--- src/rtl/ps2_pkg.sv ---
// Shared PS/2 definitions: host transmitter states, command/response bytes
// and the microsecond-to-cycle conversion used to size all timing constants.
package ps2_pkg;

   typedef enum logic [3:0] {
      ST_IDLE,
      ST_INHIBIT,
      ST_START,
      ST_REQ,
      ST_SHIFT,
      ST_ACK,
      ST_RELEASE,
      ST_DONE,
      ST_FAIL
   } ps2_tx_state_t;

   localparam logic [7:0] PS2_CMD_SET_LED = 8'hED;
   localparam logic [7:0] PS2_CMD_RESET   = 8'hFF;
   localparam logic [7:0] PS2_CMD_ENABLE  = 8'hF4;
   localparam logic [7:0] PS2_RSP_ACK     = 8'hFA;
   localparam logic [7:0] PS2_SC_BREAK    = 8'hF0;

   // Falls 1..10 carry d0..d7, parity, stop; fall 11 is the device ACK.
   localparam logic [3:0] PS2_LAST_DATA_FALL = 4'd10;

   function automatic int unsigned us_to_cyc(input int unsigned freq_hz,
                                             input int unsigned us);
      return (freq_hz / 1_000_000) * us;
   endfunction

endpackage

--- src/rtl/ps2_line_sync.sv ---
// Two-flop synchronizers for the PS/2 clock and data pins with falling-edge
// detection on the synchronized levels; shared with the scan-code receiver.
module ps2_line_sync (
   input  logic clk,
   input  logic rst,
   input  logic ps2_clk,
   input  logic ps2_data,
   output logic clk_sync,
   output logic data_sync,
   output logic clk_fall,
   output logic data_fall
);

   logic [1:0] clk_meta;
   logic [1:0] data_meta;
   logic       clk_prev;
   logic       data_prev;

   // Reset to the idle-high line level so leaving reset never fakes an edge.
   always_ff @(posedge clk) begin
      if (rst) begin
         clk_meta  <= '1;
         data_meta <= '1;
         clk_prev  <= 1'b1;
         data_prev <= 1'b1;
      end else begin
         clk_meta  <= {clk_meta[0], ps2_clk};
         data_meta <= {data_meta[0], ps2_data};
         clk_prev  <= clk_meta[1];
         data_prev <= data_meta[1];
      end
   end

   assign clk_sync  = clk_meta[1];
   assign data_sync = data_meta[1];
   assign clk_fall  = clk_prev & ~clk_meta[1];
   assign data_fall = data_prev & ~data_meta[1];

endmodule

--- src/rtl/ps2_host_tx.sv ---
// PS/2 host-to-device transmitter: inhibit, request-to-send, shift one command
// byte out on device clock falls and check the device ACK bit.
module ps2_host_tx
   import ps2_pkg::*;
#(
   parameter int unsigned CLK_FREQ_HZ    = 50_000_000,
   parameter int unsigned INHIBIT_US     = 120,
   parameter int unsigned REQ_TIMEOUT_US = 15000,
   parameter int unsigned BIT_TIMEOUT_US = 2000
) (
   input  logic       clk,
   input  logic       rst,
   input  logic [7:0] tx_data,
   input  logic       tx_start,
   input  logic       ps2_clk_in,
   input  logic       ps2_data_in,
   output logic       ps2_clk_oe,
   output logic       ps2_data_oe,
   output logic       tx_busy,
   output logic       tx_done,
   output logic       tx_err
);

   localparam int unsigned INH_CYC   = us_to_cyc(CLK_FREQ_HZ, INHIBIT_US);
   localparam int unsigned START_CYC = us_to_cyc(CLK_FREQ_HZ, 1);
   localparam int unsigned REQ_TO    = us_to_cyc(CLK_FREQ_HZ, REQ_TIMEOUT_US);
   localparam int unsigned BIT_TO    = us_to_cyc(CLK_FREQ_HZ, BIT_TIMEOUT_US);
   localparam int unsigned TW        = $clog2(REQ_TO + 1);

   localparam logic [TW-1:0] INH_LAST   = TW'(INH_CYC - 1);
   localparam logic [TW-1:0] START_LAST = TW'(START_CYC - 1);
   localparam logic [TW-1:0] REQ_LIMIT  = TW'(REQ_TO);
   localparam logic [TW-1:0] BIT_LIMIT  = TW'(BIT_TO);

   ps2_tx_state_t state, state_n;
   logic [10:0]   sh, sh_n;
   logic [3:0]    bit_cnt, bit_cnt_n;
   logic [TW-1:0] timer, timer_n;
   logic          err_flag, err_flag_n;
   logic          clk_oe_n, data_oe_n, busy_n, done_n, err_n;

   logic clk_sync, data_sync, clk_fall;
   logic unused_data_fall;

   ps2_line_sync u_sync (
      .clk       (clk),
      .rst       (rst),
      .ps2_clk   (ps2_clk_in),
      .ps2_data  (ps2_data_in),
      .clk_sync  (clk_sync),
      .data_sync (data_sync),
      .clk_fall  (clk_fall),
      .data_fall (unused_data_fall)
   );

   always_ff @(posedge clk) begin
      if (rst) begin
         state       <= ST_IDLE;
         sh          <= '0;
         bit_cnt     <= '0;
         timer       <= '0;
         err_flag    <= 1'b0;
         ps2_clk_oe  <= 1'b0;
         ps2_data_oe <= 1'b0;
         tx_busy     <= 1'b0;
         tx_done     <= 1'b0;
         tx_err      <= 1'b0;
      end else begin
         state       <= state_n;
         sh          <= sh_n;
         bit_cnt     <= bit_cnt_n;
         timer       <= timer_n;
         err_flag    <= err_flag_n;
         ps2_clk_oe  <= clk_oe_n;
         ps2_data_oe <= data_oe_n;
         tx_busy     <= busy_n;
         tx_done     <= done_n;
         tx_err      <= err_n;
      end
   end

   always_comb begin
      state_n    = state;
      sh_n       = sh;
      bit_cnt_n  = bit_cnt;
      timer_n    = timer + 1'b1;
      err_flag_n = err_flag;
      data_oe_n  = ps2_data_oe;

      unique case (state)
         ST_IDLE: begin
            timer_n = '0;
            if (tx_start) begin
               // Start bit sits in sh[0] and is dropped when the clock is released.
               sh_n       = {1'b1, ~^tx_data, tx_data, 1'b0};
               bit_cnt_n  = '0;
               err_flag_n = 1'b0;
               state_n    = ST_INHIBIT;
            end
         end
         ST_INHIBIT: begin
            if (timer == INH_LAST) begin
               timer_n   = '0;
               data_oe_n = 1'b1;
               state_n   = ST_START;
            end
         end
         ST_START: begin
            if (timer == START_LAST) begin
               timer_n = '0;
               sh_n    = {1'b1, sh[10:1]};
               state_n = ST_REQ;
            end
         end
         ST_REQ: begin
            if (clk_fall) begin
               data_oe_n = ~sh[0];
               sh_n      = {1'b1, sh[10:1]};
               bit_cnt_n = 4'd1;
               timer_n   = '0;
               state_n   = ST_SHIFT;
            end else if (timer > REQ_LIMIT) begin
               state_n = ST_FAIL;
            end
         end
         ST_SHIFT: begin
            if (clk_fall) begin
               data_oe_n = ~sh[0];
               sh_n      = {1'b1, sh[10:1]};
               bit_cnt_n = bit_cnt + 4'd1;
               timer_n   = '0;
               if (bit_cnt_n == PS2_LAST_DATA_FALL) state_n = ST_ACK;
            end else if (timer > BIT_LIMIT) begin
               state_n = ST_FAIL;
            end
         end
         ST_ACK: begin
            if (clk_fall) begin
               err_flag_n = data_sync;
               timer_n    = '0;
               state_n    = ST_RELEASE;
            end else if (timer > BIT_LIMIT) begin
               state_n = ST_FAIL;
            end
         end
         ST_RELEASE: begin
            if (clk_sync && data_sync) state_n = ST_DONE;
            else if (timer > BIT_LIMIT) state_n = ST_FAIL;
         end
         ST_DONE: state_n = ST_IDLE;
         ST_FAIL: begin
            err_flag_n = 1'b1;
            state_n    = ST_DONE;
         end
         default: state_n = ST_IDLE;
      endcase

      // Line enables follow the next state so they change with it, glitch-free.
      if (!(state_n inside {ST_START, ST_REQ, ST_SHIFT})) data_oe_n = 1'b0;
      clk_oe_n = (state_n == ST_INHIBIT) || (state_n == ST_START);
      busy_n   = !(state_n inside {ST_IDLE, ST_DONE});
      done_n   = (state_n == ST_DONE);
      err_n    = done_n && err_flag_n;
   end

endmodule

--- config.mk ---
export PLATFORM = asap7
export DESIGN_NAME = ps2_host_tx
export DESIGN_NICKNAME = d
export VERILOG_FILES = /design/src/rtl/ps2_pkg.sv /design/src/rtl/ps2_line_sync.sv /design/src/rtl/ps2_host_tx.sv
export SDC_FILE = /design/constraint.sdc
export NUM_CORES = 1
export LEC_CHECK = 0
export BUFFER_PORTS_ARGS = -buffer_cell BUFx2_ASAP7_75t_R
export CORE_AREA = 2 2 12.3 12.5
export CORNER = TC
export CTS_BUF_LIST = BUFx2_ASAP7_75t_R BUFx4_ASAP7_75t_R BUFx8_ASAP7_75t_R
export CTS_CLUSTER_SIZE = 12
export DETAILED_ROUTE_END_ITERATION = 7
export DIE_AREA = 0 0 14.3 14.5
export GPL_TIMING_DRIVEN = 0
export PLACE_DENSITY_LB_ADDON = 0.2
export SLEW_MARGIN = 20
export SYNTH_ARGS = -nofsm -noshare
export SYNTH_HDL_FRONTEND = slang
export SYNTH_SLANG_ARGS = --single-unit
export TNS_END_PERCENT = 50
--- constraint.sdc ---
# times in ps, capacitances in fF
create_clock -name clk -period 430 [get_ports clk]
set_clock_uncertainty 10 [all_clocks]
set_input_delay 43 -clock clk [delete_from_list [all_inputs] [get_ports clk]]
set_output_delay 43 -clock clk [all_outputs]
set_load 5 [all_outputs]
--- asap7_excerpts/config.mk ---
# Some lines of asap7/config.mk
# The design's config.mk overrides what is set with ?=.
export DONT_USE_CELLS          = *x1p*_ASAP7* *xp*_ASAP7*
export DONT_USE_CELLS          += SDF* ICG*
export IO_PLACER_H             ?= M4
export IO_PLACER_V             ?= M5
export MIN_ROUTING_LAYER       ?= M2
export MIN_CLK_ROUTING_LAYER   ?= M4
export MAX_ROUTING_LAYER       ?= M7
--- asap7_excerpts/tech.lef ---
# Some lines of asap7/lef/asap7_tech_1x_201209.lef
LAYER M2
  TYPE ROUTING ;
  DIRECTION HORIZONTAL ;
  WIDTH 0.018 ;
  PITCH 0.045 0.036 ;
END M2
LAYER M3
  TYPE ROUTING ;
  DIRECTION VERTICAL ;
  PITCH 0.036 ;
  WIDTH 0.018 ;
END M3
LAYER M4
  TYPE ROUTING ;
  DIRECTION HORIZONTAL ;
  PITCH 0.048 ;
  WIDTH 0.024 ;
END M4
LAYER M5
  TYPE ROUTING ;
  DIRECTION VERTICAL ;
  PITCH 0.048 ;
  WIDTH 0.024 ;
END M5
LAYER M6
  TYPE ROUTING ;
  DIRECTION HORIZONTAL ;
  PITCH 0.064 ;
  WIDTH 0.032 ;
END M6
LAYER M7
  TYPE ROUTING ;
  DIRECTION VERTICAL ;
  PITCH 0.064 ;
  WIDTH 0.032 ;
  TYPE ROUTING ;
  DIRECTION VERTICAL ;
END M7
# Some lines of asap7/lef/asap7sc7p5t_28_R_1x_220121a.lef
SITE asap7sc7p5t
  CLASS CORE ;
  SIZE 0.054 BY 0.270 ;
END asap7sc7p5t
--- asap7_excerpts/setRC.tcl ---
# Some lines of asap7/setRC.tcl
# kohm/um and fF/um, for estimates until the routed wires are extracted.
set_layer_rc -layer M2 -resistance 4.62311E-02 -capacitance 1.84542E-01
set_layer_rc -layer M3 -resistance 3.63251E-02 -capacitance 1.53955E-01
set_layer_rc -layer M4 -resistance 2.03083E-02 -capacitance 1.89434E-01
set_layer_rc -layer M5 -resistance 1.93005E-02 -capacitance 1.71593E-01
set_layer_rc -layer M6 -resistance 1.18619E-02 -capacitance 1.76146E-01
set_layer_rc -layer M7 -resistance 1.25311E-02 -capacitance 1.47030E-01
set_wire_rc -signal -resistance 3.23151E-02 -capacitance 1.73323E-01
set_wire_rc -clock -resistance 5.13971E-02 -capacitance 1.44549E-01
--- asap7_excerpts/cells.lib ---
/* Excerpt of the cell library that the flow read, with its values unchanged. Cells: for some kinds
   of gate, the type with the most instances after synthesis (run 1). It also covers part of the
   worst setup path after layout (run 1). Delay tables are given for some arcs of that path, cut to
   the rows and columns near its slews and loads. Where several tables fit an arc's edges, the
   slowest sets its delay; tables that set no delay on this path are left out. Further tables are
   examples, with their first few index points only. All files have the units and conditions of the
   first. Everything else is left out. */
/* asap7/lib/NLDM/asap7sc7p5t_INVBUF_RVT_TT_nldm_220122.lib.gz */
library (asap7sc7p5t_INVBUF_RVT_TT_nldm_211120) {
  delay_model : table_lookup;
  capacitive_load_unit (1,ff);
  leakage_power_unit : "1pW";
  time_unit : "1ps";
  voltage_unit : "1V";
  nom_temperature : 25;
  nom_voltage : 0.7;
  operating_conditions (PVT_0P7V_25C) {
    process : 1;
    temperature : 25;
    voltage : 0.7;
  }
  cell (INVx1_ASAP7_75t_R) {
    area : 0.04374;
    leakage_power () {
      value : 51.1588;
    }
    pin (Y) {
      direction : output;
      function : "!A";
    }
    pin (A) {
      direction : input;
      capacitance : 0.619928;
      rise_capacitance : 0.619928;
      fall_capacitance : 0.619647;
    }
  }
}
/* asap7/lib/NLDM/asap7sc7p5t_SEQ_RVT_TT_nldm_220123.lib */
library (asap7sc7p5t_SEQ_RVT_TT_nldm_220123) {
  lu_table_template (delay_template_7x7) {
    variable_1 : input_net_transition;
    variable_2 : total_output_net_capacitance;
  }
  power_lut_template (passive_power_template_7x1) {
    variable_1 : input_transition_time;
  }
  cell (DFFHQNx1_ASAP7_75t_R) {
    area : 0.2916;
    leakage_power () {
      value : 229.737;
    }
    pin (QN) {
      direction : output;
      function : "IQN";
      timing () {
        related_pin : "CLK";
        timing_sense : non_unate;
        timing_type : rising_edge;
        cell_fall (delay_template_7x7) {
          index_1 ("20, 40, 80");
          index_2 ("2.88, 5.76");
          values ( \
            "63.9543, 76.3841", \
            "69.5821, 82.014", \
            "77.3232, 89.7627" \
          );
        }
      }
    }
    pin (CLK) {
      direction : input;
      capacitance : 0.474736;
      rise_capacitance : 0.474467;
      fall_capacitance : 0.474736;
      internal_power () {
        when : "(!D * !QN)";
        fall_power (passive_power_template_7x1) {
          index_1 ("5, 10, 20");
          values ( \
            "0.573837, 0.570405, 0.564506" \
          );
        }
      }
    }
    pin (D) {
      direction : input;
      capacitance : 0.558822;
      rise_capacitance : 0.558822;
      fall_capacitance : 0.555706;
    }
    ff (IQN,IQNN) {
      clocked_on : "CLK";
      next_state : "!D";
    }
  }
}
/* asap7/lib/NLDM/asap7sc7p5t_SIMPLE_RVT_TT_nldm_211120.lib.gz */
library (asap7sc7p5t_SIMPLE_RVT_TT_nldm_211120) {
  lu_table_template (delay_template_7x7_x1) {
    variable_1 : input_net_transition;
    variable_2 : total_output_net_capacitance;
  }
  cell (AND2x4_ASAP7_75t_R) {
    area : 0.1458;
    pin (Y) {
      direction : output;
      function : "(A * B)";
      timing () {
        related_pin : "B";
        timing_sense : positive_unate;
        timing_type : combinational;
        cell_rise (delay_template_7x7_x1) {
          index_1 ("20, 40, 80");
          index_2 ("2.88, 5.76, 11.52");
          values ( \
            "23.3771, 26.9482, 33.2286", \
            "28.2726, 31.9331, 38.3142", \
            "34.775, 38.4717, 44.768" \
          );
        }
      }
    }
    pin (A) {
      direction : input;
      capacitance : 1.02282;
      rise_capacitance : 1.02282;
      fall_capacitance : 1.00014;
    }
    pin (B) {
      direction : input;
      capacitance : 0.986417;
      rise_capacitance : 0.98545;
      fall_capacitance : 0.986417;
    }
  }
  cell (AND3x1_ASAP7_75t_R) {
    area : 0.08748;
    leakage_power () {
      value : 100.76;
    }
    pin (Y) {
      direction : output;
      function : "(A * B * C)";
    }
    pin (A) {
      direction : input;
      capacitance : 0.589755;
      rise_capacitance : 0.589102;
      fall_capacitance : 0.589755;
    }
    pin (B) {
      direction : input;
      capacitance : 0.553015;
      rise_capacitance : 0.553015;
      fall_capacitance : 0.541101;
    }
    pin (C) {
      direction : input;
      capacitance : 0.55229;
      rise_capacitance : 0.55229;
      fall_capacitance : 0.539277;
    }
  }
  cell (NAND2x1_ASAP7_75t_R) {
    area : 0.08748;
    leakage_power () {
      value : 91.2355;
    }
    pin (Y) {
      direction : output;
      function : "(!A) + (!B)";
    }
    pin (A) {
      direction : input;
      capacitance : 0.990183;
      rise_capacitance : 0.990183;
      fall_capacitance : 0.953971;
    }
    pin (B) {
      direction : input;
      capacitance : 0.990331;
      rise_capacitance : 0.988843;
      fall_capacitance : 0.990331;
    }
  }
  cell (OR3x1_ASAP7_75t_R) {
    area : 0.08748;
    pin (Y) {
      direction : output;
      function : "(A) + (B) + (C)";
      timing () {
        related_pin : "C";
        timing_sense : positive_unate;
        timing_type : combinational;
        cell_fall (delay_template_7x7_x1) {
          index_1 ("20, 40");
          index_2 ("0.72, 1.44, 2.88");
          values ( \
            "31.1625, 34.7543, 40.6799", \
            "34.8504, 38.4776, 44.4442" \
          );
        }
      }
    }
    pin (A) {
      direction : input;
      capacitance : 0.591509;
      rise_capacitance : 0.591509;
      fall_capacitance : 0.589412;
    }
    pin (B) {
      direction : input;
      capacitance : 0.553062;
      rise_capacitance : 0.541743;
      fall_capacitance : 0.553062;
    }
    pin (C) {
      direction : input;
      capacitance : 0.553348;
      rise_capacitance : 0.540973;
      fall_capacitance : 0.553348;
    }
  }
  cell (XNOR2x1_ASAP7_75t_R) {
    area : 0.17496;
    pin (Y) {
      direction : output;
      function : "(A * B) + (!A * !B)";
      timing () {
        related_pin : "B";
        timing_sense : negative_unate;
        timing_type : combinational;
        when : "!A";
        cell_rise (delay_template_7x7_x1) {
          index_1 ("5, 10, 20");
          index_2 ("0.72, 1.44, 2.88");
          values ( \
            "10.1242, 13.0372, 18.7106", \
            "11.5028, 14.4283, 20.1253", \
            "13.9732, 17.0987, 22.7931" \
          );
        }
      }
    }
    pin (A) {
      direction : input;
      capacitance : 1.51956;
      rise_capacitance : 1.48636;
      fall_capacitance : 1.51956;
    }
    pin (B) {
      direction : input;
      capacitance : 1.51635;
      rise_capacitance : 1.50544;
      fall_capacitance : 1.51635;
    }
  }
}
### Word-level counts from Yosys, hierarchy flattened

Index checks and enable logic that the tools add are counted.

| word-level totals | value |
|---|---|
| register bits after elaboration | 50 |
| output and inout bits | 5 |
| logic and storage cells | 89 |

| operators by class | value |
|---|---|
| add/subtract/negate cells | 2 |
| magnitude comparators | 2 |
| equality and inequality tests | 21 |
| multiplexer cells | 29 |
| bitwise operators | 4 |
| reductions and logical operators | 18 |

Operators by type and width:

| kind | number |
|---|---|
| $pmux 20 s4 | 1 |
| $mux 20 | 3 |
| $mux 4 | 13 |
| $mux 11 | 3 |
| $pmux 11 s3 | 1 |
| $pmux 4 s8 | 1 |
| $add 20x1->20 const B | 1 |
| $eq 20x13->1 const B | 1 |
| $eq 20x6->1 const B | 1 |
| $eq 4x3->1 const B | 5 |
| $gt 20x17->1 const B | 1 |
| $gt 20x20->1 const B | 1 |
| $eq 4x2->1 const B | 4 |
| $pmux 4 s3 | 1 |
| $ne 2x2->1 const B | 5 |
| $reduce_bool 3->1 | 3 |
| $eq 4x1->1 const B | 2 |
| $eq 4x4->1 const B | 2 |
| $logic_not 4->1 | 2 |
| $reduce_and 4->1 | 2 |
| $reduce_xnor 8->1 | 1 |
| $add 4x1->4 const B | 1 |
| $mux 1 | 4 |
| $reduce_bool 2->1 | 2 |
| 11 further kinds | 15 |

### Logic depth before layout (Yosys ltp)

Gate-level depths: netlist (run 1).

| logic depth | value |
|---|---|
| word-level depth | 9 |
| depth in mapped cells | 9 |

### Hierarchy

Synthesis (run 1) repeated with hierarchy kept, for this count alone.

| unflattened totals | value |
|---|---|
| cells, all modules | 333 |
| area total of the unflattened synthesis | 41.961 um^2 |

Modules (own cells, without submodules):

| module | instances | cells an instance | area each (um^2) |
|---|---|---|---|
| ps2_host_tx | 1 | 316 | 38.929 |
| ps2_line_sync | 1 | 17 | 3.033 |

### Worst setup path before layout (run 1)

No wires, ideal clock.

| timing path | value |
|---|---|
| path type | flip-flop to flip-flop |
| from | register timer[0] |
| to | register timer[19] |
| library setup time | 14.9 ps |
| arrival | 342.5 ps |
| setup slack | 62.6 ps |
| stages on the path, launching flop included | 8 |
| buffers on the path | 0 |
| cell sequence | DFFHQNx1 -> OR5x1 -> OR4x2 -> OR4x1 -> OR3x1 -> OR2x2 -> XNOR2x1 -> AND2x4 |

| between the ends | value |
|---|---|
| longest elaborated chain between the ends | 3 |
| elaborated cells between the ends (all ways) | 7 |
| classes of those cells | 1 x add/sub; 2 x eq/ne; 4 x mux |

Ends and longest elaborated chain:

| what | RTL line | RTL |
|---|---|---|
| start, declared | ps2_host_tx.sv:38 | `logic [TW-1:0] timer, timer_n;` |
| start signal, assigned | ps2_host_tx.sv:72 | `timer <= timer_n;` |
| $add 20x1->20 (tied with other cells) | ps2_host_tx.sv:86 | `timer_n = timer + 1'b1;` |
| $mux 20, on equally long branches | n/a |  |
| $pmux 20 s4 * | ps2_host_tx.sv:90 | `unique case (state)` |

Every way passes the cells marked *; elsewhere a longest branch is shown, timed or not.
A chain may end at the register's enable or synchronous reset.

### Worst setup path in the final report (run 1)

Same ends and word-level chain as after synthesis.

### The excerpt's cells in the synthesized netlist (run 1)

Instances and area:

| library cell | number | area (um^2) |
|---|---|---|
| DFFHQNx1 | 50 | 14.580 |
| NAND2x1 | 33 | 2.887 |
| INVx1 | 28 | 1.225 |
| AND3x1 | 26 | 2.274 |
| OR3x1 | 15 | 1.312 |
| XNOR2x1 | 1 | 0.175 |
| AND2x4 | 1 | 0.146 |
| types not in the excerpt (26) | 170 | 18.283 |
| total | 324 | 40.882 |

### Slew, load and delay along the final worst setup path (run 1)

Extracted parasitics: loads include the wires, and delays are computed at the effective capacitance, not at the whole load.

| start of the path | value |
|---|---|
| path type | flip-flop to flip-flop |
| clock arrival at the launching flip-flop | 59.1 ps |

Arc by arc:

| library cell | arc | edge in and out | wire delay to the input (ps) | input slew (ps) | load capacitance (fF) | cell delay (ps) | output arrival (ps) |
|---|---|---|---|---|---|---|---|
| DFFHQNx1 | CLK to QN | rise to fall | 0.0 | 45.4 | 5.35 | 81.1 | 140.1 |
| OR5x1 | A to Y | fall to fall | 0.3 | 52.5 | 4.24 | 65.1 | 205.5 |
| OR4x2 | C to Y | fall to fall | 0.4 | 43.0 | 5.84 | 64.0 | 269.9 |
| OR4x1 | C to Y | fall to fall | 1.3 | 34.6 | 3.64 | 55.2 | 326.5 |
| OR3x1 | C to Y | fall to fall | 0.6 | 35.8 | 2.32 | 41.3 | 368.3 |
| OR2x2 | B to Y | fall to fall | 0.1 | 24.0 | 2.58 | 31.2 | 399.6 |
| XNOR2x1 | B to Y | fall to rise | 0.1 | 16.0 | 1.02 | 14.2 | 413.9 |
| AND2x4 | B to Y | rise to rise | 0.1 | 21.4 | 0.61 | 20.9 | 434.9 |

| at the end point | value |
|---|---|
| arrival | 434.9 ps |
| data required time | 467.9 ps |
| setup slack | 33.0 ps |

==> results of run 1 <==
-- registers in the layout (all words and copies together), names as in the netlist --
register,count
bit_cnt,4
err_flag,1
ps2_clk_oe,1
ps2_data_oe,1
sh,11
state,4
timer,20
tx_busy,1
tx_done,1
tx_err,1
u_sync.clk_meta,2
u_sync.clk_prev,1
u_sync.data_meta,2
-- power groups by stage --
stage	clock, W	combinational, W	sequential (W)
after CTS	0.0000616	0.0000415	0.000147
after detailed placement	0	0.0000410	0.000153
final	0.0000605	0.0000411	0.000147
after floorplan	0	0.0000343	0.000153
after global placement	0	0.0000409	0.000153
after global routing	0.0000653	0.0000433	0.000147
-- cell usage after synthesis (all sizes together) --
cell,count
DFFHQN,50
NAND2,33
INV,28
AND3,26
NOR2,22
AO21,17
OA211,15
OR3,15
AND2,13
BUF,13
OR2,13
AOI21,12
AND4,11
OA21,9
XNOR2,9
OAI21,8
OR4,5
AOI211,4
AND5,3
AOI22,3
NOR3,3
OR5,3
NAND3,2
AO211,1
AO222,1
AO22,1
AO32,1
AOI221,1
OAI22,1
XOR2,1
-- metrics by stage --
| stage | std cells | hold WS [ps] | utilization |
|---|---|---|---|
| floorplan | 324 | 33.7 | - |
| global placement | 417 | 36.4 | 0.423 |
| detailed placement | 417 | 35.2 | 0.423 |
| CTS | 427 | 5.23 | 0.430 |
| global route | 427 | 3.39 | 0.430 |
| finish | 427 | 6.45 | 0.430 |
-- metal layers --
| metal | vias to the layer above | GRT usage |
|---|---|---|
| M7 | - | 0 |
| M6 | 0 | 0 |
| M5 | 0 | 0.0101 |
| M4 | 19 | 0.0123 |
| M3 | 92 | 0.0868 |
| M2 | 1549 | 0.105 |
| M1 | 1183 | - |
-- final cells by class --
class | count | area, µm²
buffer | 13 | 0.948
fill | 538 | 59.6
tap | 76 | 2.22
inverter | 28 | 1.22
multi-input combinational | 233 | 24.1
clock buffer | 7 | 0.510
clock inverter | 1 | 0.0729
sequential | 50 | 14.6
timing repair buffer | 19 | 1.39
-- kinds of logic after synthesis --
logic type	synth area share
buffers and inverters	0.0531
DFF	0.357
xor gates and xnor gates	0.0396
and+or+nand+nor	0.340
AOI/OAI and AO/OA	0.211
-- worst paths after layout --
check | from | endpoint | slack, ps | cells past startpoint
worst max-delay path | timer[0]$_SDFF_PP0_ | timer[19]$_SDFF_PP0_ | 33 | 7
worst min-delay path | ps2_clk_in | u_sync.clk_meta[0]$_SDFF_PP1_ | 6 | 3
worst max register to register | timer[0]$_SDFF_PP0_ | timer[19]$_SDFF_PP0_ | 33 | 7
worst min register to register | u_sync.clk_meta[0]$_SDFF_PP1_ | u_sync.clk_meta[1]$_SDFF_PP1_ | 36 | 1
-- worst register-to-register path, delay by kind of cell, from the launching register on --
kind / cells / stage delay (ps)
AND/OR/NAND/NOR: 6 / 280
flip-flops: 1 / 81
XOR/XNOR: 1 / 14
==> out/qor.txt, run 1 <==
Max-slew violations -> 0
Cts repair resizes -> 0
Crit path largest cell delay -> 81 ps
M4 routed WL -> 34 µm
Top delay family on crit path -> simple AND/OR/NAND/NOR gates
DR vias -> 2,843
Crit-path cells -> OR5x1, OR4x2, OR4x1, OR3x1, OR2x2, XNOR2x1, AND2x4
Hold_buf cts -> 2
Mapped Nets -> 337
Clock sinks -> 50
Setup violators final -> 0
Grt ovf -> 0
Critical path buffer and inverter count -> 0
Die area -> 207 µm²
DIE HEIGHT -> 14.5 µm
Fmax -> 2520 MHz
# Post-CTS Setup Buffers -> 0
Core ar. -> 105 µm²
Final Cell Area -> 45.1 µm²
RSZ-0062 raised after global routing -> false
Lkg Pwr -> 39.2 nW
Final worst setup slack -> 33.0 ps
Tmin final -> 397 ps
Port bufs -> 17
Worst slew pin tran -> 69.9 ps
Worst VDD drop -> 0.00212 V
Status -> complete, no violations
Clock slew at reported path FFs -> 45 ps
Area growth, synth to finish -> 10.2%
Standard-cell rows -> 38
Top Metal Used -> M5
Wire length on M2 -> 333 µm
CP Class -> reg2reg
I/O pin total -> 18
Crit Path Max Fanout -> 7
Largest net degree at the start of global routing -> 15
Worst Setup Start Kind -> flip-flop
Setup Slack @ Placement -> 41.1 ps
Top cells by area, synth -> DFFHQNx1 (36%), NAND2x1 (7.1%), AND3x1 (5.6%)
Post-synthesis cell count -> 324
Syn Area/Cell -> 0.126 µm²
Share of the synthesized area in the top cell type -> 0.357
Clock group share of total power -> 0.244
Area leader, netlist -> DFFHQNx1
Total GRT Usage -> 0.0443
Starting Density -> 0.390
WL/cell -> 1.74 µm
Syn Std Cell Area -> 40.9 µm²
Final period util -> 0.923
Hold crit path type -> in2reg
Pwr dens -> 5510 nW/µm²
Distinct cells, synth -> 33
DRC -> 0
Antenna Nets Post-Route -> 0
DR vias/cell -> 6.66
Worst EP arrival -> 435 ps
Most frequent cells in the layout -> DFFHQNx1 (50), BUFx2 (39), NAND2x1 (33), INVx1 (28), AND3x1 (26)
Critical path capture point type -> flip-flop
Final hold vios -> 0
TritonCTS buffer count -> 5
Share of layout cells above drive strength 1 -> 0.291
Critical path's slowest cell -> DFFHQNx1
Final WL -> 744 µm
Switching pwr -> 0.0000680 W
Total chip power -> 0.000248 W
HPWL after DPL -> 556 µm
Seq cells post-synth -> 50
Flop pwr share -> 0.591
Slew Limit Headroom -> 0.781
DRT Pass-1 Iters -> 3
Sw frac -> 0.274
CTS HTree Levels -> 2
Root buffer cell -> BUFx2
Clock buffer depth -> 2
Fin nets -> 363
Vias in the first global route -> 2,599
DP Area -> 44.3 µm²
P_int -> 0.000180 W
Sequential share of the synthesized area -> 0.357
CTS tree -> done
Routed length on M3 -> 361 µm
Most common cell after layout, fill and taps aside -> DFFHQNx1
Worst skew pair latency -> 58 ps
ANT cells -> 0
Combinational Power Share -> 0.166
RePlAce Congestion -> 0.565
Synth warnings -> 1
Total negative slack -> 0 ps
Max Cap Viol -> 0
Die W -> 14.3 µm
Number of DRC markers in iteration 0 -> 111
CP Data Required Time -> 468 ps
First-pass GRT wire length -> 1.24 mm
(Power assumes the default switching activity.)
==> run 2: changes to the inputs <==
- CORE_AREA: 2 2 12.3 12.5 -> 2 2 12.4 12.6
- DIE_AREA: 0 0 14.3 14.5 -> 0 0 14.4 14.6
- PLACE_DENSITY_LB_ADDON: 0.2 -> not set
- SYNTH_HIERARCHICAL: not set -> 1
- SYNTH_MINIMUM_KEEP_SIZE: not set -> 0
==> out/qor.txt, run 2 <==
Status -> complete, no violations
Total negative slack -> 0 ps (unchanged)
Max-slew violations -> 0 (unchanged)
Max Cap Viol -> 0 (unchanged)
Cts repair resizes -> 0 (unchanged)
Clock sinks -> 50 (unchanged)
Pwr dens -> 5410 nW/µm² (-1.9%)
Vias in the first global route -> 2,745 (+5.6%)
Worst r2r path cells -> 8 (+1)
Clock buffer depth -> 2 (unchanged)
Core ar. -> 106 µm² (+1.1%)
Final period util -> 0.979 (+0.0560)
Syn Area/Cell -> 0.125 µm² (-0.63%)
Reg2reg end -> timer[19]$_SDFF_PP0_
Largest net degree at the start of global routing -> 16 (+1)
Port bufs -> 17 (unchanged)
Fin nets -> 379 (+4.4%)
Worst EP arrival -> 460 ps (+25 ps)
Root buffer cell -> BUFx2
Max reg flops -> 20 (unchanged)
Number of DRC markers in iteration 0 -> 56 (-50%)
Post-synthesis cell count -> 330 (+1.9%)
Final WL -> 740 µm (-0.54%)
RePlAce Congestion -> 0.537 (-5.0%)
HPWL after DPL -> 546 µm (-1.8%)
Setup violators final -> 0 (unchanged)
Starting Density -> 0.391 (+0.000599)
Clock slew at reported path FFs -> 48 ps (+2 ps)
Worst slew pin tran -> 62.6 ps (-7.29 ps)
Worst Setup Start Kind -> flip-flop
CP Class -> reg2reg
Share of layout cells above drive strength 1 -> 0.343 (+0.0527)
Worst hold endpoint -> u_sync/data_meta[1]$_SDFF_PP1_
I/O pin total -> 18 (unchanged)
Filler cells -> 547 (+1.7%)
Syn Std Cell Area -> 41.4 µm² (+1.2%)
Area growth, synth to finish -> 12.1%
Die W -> 14.4 µm (+0.70%)
Largest regs -> timer: 20 flops, sh: 11 flops
Setup Slack @ Placement -> 6.30 ps (-34.8 ps)
Worst min-delay path startpoint -> rst
WHS Path Cells -> 4 (+1)
CTS HTree Levels -> 2 (unchanged)
Slew Limit Headroom -> 0.804 (+0.0228)
Lkg Pwr -> 42.5 nW (+8.5%)
DRT Pass-1 Iters -> 4 (+1)
Final hold vios -> 0 (unchanged)
Worst skew pair latency -> 59 ps (about the same)
DRC -> 0 (unchanged)
Most common cell after layout, fill and taps aside -> DFFHQNx1
First-pass GRT wire length -> 1.25 mm (+0.56%)
Critical path capture point type -> flip-flop
DR vias -> 2,927 (+3.0%)
R2r startpoint -> timer[0]$_SDFF_PP0_
TritonCTS buffer count -> 5 (unchanged)
ANT cells -> 0 (unchanged)
DIE HEIGHT -> 14.6 µm (+0.69%)
Antenna Nets Post-Route -> 0 (unchanged)
Crit Path Max Fanout -> 9 (+2)
Biggest register -> timer
WL/cell -> 1.67 µm (-4.1%)
Worst VDD drop -> 0.00217 V (+2.2%)
Final worst setup slack -> 8.91 ps (-24.1 ps)
Grt ovf -> 0 (unchanged)
R2R setup slack -> 9 ps (-24 ps)
Most frequent cells in the layout -> DFFHQNx1 (50), BUFx2 (44), NAND2x1 (34), AND3x1 (28), NOR2x1 (22)
DR vias/cell -> 6.61 (-0.76%)
RSZ-0062 raised after global routing -> false
Standard-cell rows -> 38 (unchanged)
Fmax -> 2370 MHz (-5.7%)
Total GRT Usage -> 0.0431 (-0.00120)
Synth warnings -> 33 (+32)
Tmin final -> 421 ps (+24.1 ps)
Hold crit path type -> in2reg
CP Data Required Time -> 468 ps (about the same)
Mapped Nets -> 343 (+1.8%)
Total chip power -> 0.000251 W (+1.0%)
Die area -> 210 µm² (+1.4%)
CTS tree -> done
## run 2: what timing repair did
item / CTS / global route
hold buffers: 6 / 0
setup endpoints to repair: 1 / 1
pin swaps: 0 / 1
setup buffers: 1 / 5
hold endpoints to repair: 6 / 0
## run 2: per-stage QoR
step | utilization | std cells | hold WS (ps) | instance area (µm²)
3_3_place_gp | 0.424 | 423 | 40.9 | 44.8
2_1_floorplan | - | 330 | 35.0 | 41.4
3_5_place_dp | 0.424 | 423 | 40.9 | 44.8
5_1_grt | 0.438 | 443 | 5.98 | 46.4
6_report | 0.438 | 443 | 8.33 | 46.4
4_1_cts | 0.434 | 438 | 7.90 | 46.0
## run 2: how the worst max path moves through the flow
stage	slack, ps	from	endpoint	cells past startpoint
after CTS	2	timer[1]$_SDFF_PP0_	timer[19]$_SDFF_PP0_	7
after global placement	6	timer[4]$_SDFF_PP0_	timer[19]$_SDFF_PP0_	7
after detailed placement	6	timer[4]$_SDFF_PP0_	timer[19]$_SDFF_PP0_	7
after global routing	2	timer[0]$_SDFF_PP0_	timer[19]$_SDFF_PP0_	8
final	9	timer[0]$_SDFF_PP0_	timer[19]$_SDFF_PP0_	8
after floorplan	27	timer[4]$_SDFF_PP0_	timer[19]$_SDFF_PP0_	7
## run 2: per-layer routing
metal | wire length [µm] | track usage
M7 | 0 | 0
M6 | 0 | 0
M5 | 25 | 0.0157
M4 | 36 | 0.0104
M3 | 381 | 0.0895
M2 | 296 | 0.0928
## run 2: worst max-delay path: stages (launching register included)
cell and delay (ps):
DFFHQNx1 61, BUFx6f 25, OR5x1 54, OR4x1 59, OR5x1 63, OR3x1 44
OR3x1 37, XOR2x2 37, AND2x4 18
## run 2: area by class of cell
class | instances | area (µm²) | area share
Clock inverter | 2 | 0.160 | 0.00346
Multi-Input combinational cell | 240 | 24.4 | 0.526
Timing Repair Buffer | 29 | 2.20 | 0.0475
Buffer | 16 | 1.24 | 0.0267
Inverter | 24 | 1.15 | 0.0248
Clock buffer | 6 | 0.437 | 0.00943
Sequential cell | 50 | 14.6 | 0.314
Tap cell | 76 | 2.22 | 0.0478
## run 2: where the power goes
group          switching, W  internal, W
Sequential       0.00000403     0.000143
Combinational     0.0000210    0.0000214
Clock             0.0000454    0.0000164
Total             0.0000704     0.000180
==> run 3: changes to the inputs <==
--- a/config.mk
+++ b/config.mk
@@ -14,5 +14,5 @@
 export DIE_AREA = 0 0 14.4 14.6
 export GPL_TIMING_DRIVEN = 0
-export SLEW_MARGIN = 20
+export SLEW_MARGIN = 10
 export SYNTH_ARGS = -nofsm -noshare
 export SYNTH_HDL_FRONTEND = slang
==> constraint.sdc (replaced) <==
# times in ps, capacitances in fF
create_clock -name clk -period 430 [get_ports clk]
set_clock_uncertainty 10 [all_clocks]
set_input_delay 21.5 -clock clk [delete_from_list [all_inputs] [get_ports clk]]
set_output_delay 21.5 -clock clk [all_outputs]
set_load 5 [all_outputs]
==> out/qor.txt, run 3 (synthesis gave the netlist of run 2 again) <==
Max-slew violations -> 0 (unchanged)
Fin nets -> 391 (+3.2%)
DRT Pass-1 Iters -> 4 (unchanged)
Final WL -> 751 µm (+1.5%)
Most common cell after layout, fill and taps aside -> BUFx2
Biggest register -> timer
Wire length on M2 -> 299 µm (+1.0%)
DR vias/cell -> 6.50 (-1.6%)
Root buffer cell -> BUFx2
Worst VDD drop -> 0.00217 V (+0.42%)
WHS Path Cells -> 5 (+1)
Inst Count DP -> 423 (unchanged)
Total GRT Usage -> 0.0439 (+0.000810)
Worst hold endpoint -> u_sync/data_meta[1]$_SDFF_PP1_
Antenna Nets Post-Route -> 0 (unchanged)
Critical path's slowest cell -> OR5x1
Starting Density -> 0.391 (unchanged)
Worst Setup Start Kind -> flip-flop
Status -> complete, no violations
Total negative slack -> 0 ps (unchanged)
RePlAce Congestion -> 0.537 (unchanged)
CP Data Required Time -> 468 ps (about the same)
Crit path largest cell delay -> 63 ps (about the same)
Clock sinks -> 50 (unchanged)
Top delay family on crit path -> simple AND/OR/NAND/NOR gates
Grt ovf -> 0 (unchanged)
I/O pin total -> 18 (unchanged)
Area growth, synth to finish -> 14.2%
Largest net degree at the start of global routing -> 16 (unchanged)
Crit-path cells -> BUFx6f, OR5x1, OR4x1, OR5x1, OR3x1, OR3x1, XOR2x2, AND2x4
Die area -> 210 µm² (unchanged)
Pwr dens -> 5350 nW/µm² (-1.0%)
TritonCTS buffer count -> 5 (unchanged)
Final cell count without fillers -> 455 (+2.7%)
R2R setup slack -> 10 ps (about the same)
Fmax -> 2380 MHz (+0.16%)
Final hold vios -> 0 (unchanged)
M4 routed WL -> 38 µm (+5.6%)
Worst skew pair latency -> 59 ps (about the same)
First-pass GRT wire length -> 1.27 mm (+1.7%)
Final period util -> 0.978 (-0.00159)
Standard-cell rows -> 38 (unchanged)
Worst slew pin tran -> 62.8 ps (+0.186 ps)
Lkg Pwr -> 43.3 nW (+1.9%)
Setup violators final -> 0 (unchanged)
CP Class -> reg2reg
Reg2reg end -> timer[19]$_SDFF_PP0_
Slew Limit Headroom -> 0.804 (about the same)
WL/cell -> 1.65 µm (-1.2%)
Routed length on M3 -> 382 µm (+0.26%)
Worst Hold Slack -> 4.57 ps (-3.77 ps)
RSZ-0062 raised after global routing -> false
Filler cells -> 550 (+0.55%)
Vias in the first global route -> 2,791 (+1.7%)
Tmin final -> 420 ps (-0.684 ps)
Port bufs -> 17 (unchanged)
Crit Path Max Fanout -> 9 (unchanged)
Max reg flops -> 20 (unchanged)
Die W -> 14.4 µm (unchanged)
Core ar. -> 106 µm² (unchanged)
CTS HTree Levels -> 2 (unchanged)
Clock buffer depth -> 2 (unchanged)
Worst min-delay path startpoint -> rst
DRC -> 0 (unchanged)
Most frequent cells in the layout -> BUFx2 (56), DFFHQNx1 (50), NAND2x1 (34), AND3x1 (28), NOR2x1 (22)
DIE HEIGHT -> 14.6 µm (unchanged)
Share of layout cells above drive strength 1 -> 0.364 (+0.0208)
Largest regs -> timer: 20 flops, sh: 11 flops
DR vias -> 2,959 (+1.1%)
Critical path buffer and inverter count -> 1 (unchanged)
CTS tree -> done
R2r startpoint -> timer[0]$_SDFF_PP0_
HPWL after DPL -> 546 µm (unchanged)
Max Cap Viol -> 0 (unchanged)
Worst r2r path cells -> 8 (unchanged)
ANT cells -> 0 (unchanged)
Worst EP arrival -> 459 ps (about the same)
Critical path capture point type -> flip-flop
Hold crit path type -> in2reg
Clock slew at reported path FFs -> 48 ps (about the same)
Number of DRC markers in iteration 0 -> 85 (+52%)
run 3: cell count changes in the layout (fill, tap and decap cells not counted), sizes merged:
cell,delta
BUF,+12
run 3: worst min-delay path: stages:
cell     delay [ps]
BUFx2            15
BUFx2            21
BUFx2            22
INVx4             9
NAND2x2           7
run 3: power breakdown:
group          internal [W]  total [W]  switching [W]  leakage (nW)
combinational     0.0000227  0.0000443      0.0000215          31.7
clock             0.0000164  0.0000620      0.0000456         0.588
sequential         0.000143   0.000147     0.00000403          11.1
total              0.000182   0.000253      0.0000711          43.3
run 3: worst max path at each step:
stage,start,to,cells past startpoint
5_1_grt,timer[0]$_SDFF_PP0_,timer[19]$_SDFF_PP0_,8
3_5_place_dp,timer[4]$_SDFF_PP0_,timer[19]$_SDFF_PP0_,7
2_1_floorplan,timer[4]$_SDFF_PP0_,timer[19]$_SDFF_PP0_,7
3_3_place_gp,timer[4]$_SDFF_PP0_,timer[19]$_SDFF_PP0_,7
6_report,timer[0]$_SDFF_PP0_,timer[19]$_SDFF_PP0_,8
4_1_cts,timer[1]$_SDFF_PP0_,timer[19]$_SDFF_PP0_,7
run 3: final cells by class:
cell class / count / area (µm²) / share of cell area
Buffer: 16 / 1.24 / 0.0262
Tap cell: 76 / 2.22 / 0.0469
Timing Repair Buffer: 41 / 3.08 / 0.0651
Clock inverter: 2 / 0.160 / 0.00339
Inverter: 24 / 1.15 / 0.0244
Sequential cell: 50 / 14.6 / 0.308
Multi-Input combinational cell: 240 / 24.4 / 0.516
Clock buffer: 6 / 0.437 / 0.00925
run 3: per-layer routing:
layer	up-vias	track usage	part of all wire
M1	1252	-	-
M2	1593	0.0944	0.40
M3	91	0.0906	0.51
M4	23	0.0104	0.051
M5	0	0.0171	0.039
M6	0	0	0
M7	-	0	0
run 3: timing repair:
action	4_1_cts	5_1_grt
setup endpoints to repair	1	1
gates resized for setup	0	0
hold endpoints to repair	15	0
setup buffers	1	5
pin swaps	0	1
gates cloned	0	0
hold buffers	18	0
run 3: per-stage QoR:
stage	worst slack [ps]	total power (W)	util	cell area [µm²]
after floorplan	27.3	0.000187	-	41.4
after global placement	5.95	0.000194	0.424	44.8
after detailed placement	6.30	0.000195	0.424	44.8
after CTS	2.20	0.000254	0.443	46.8
after global routing	2.34	0.000262	0.447	47.3
final	9.59	0.000253	0.447	47.3
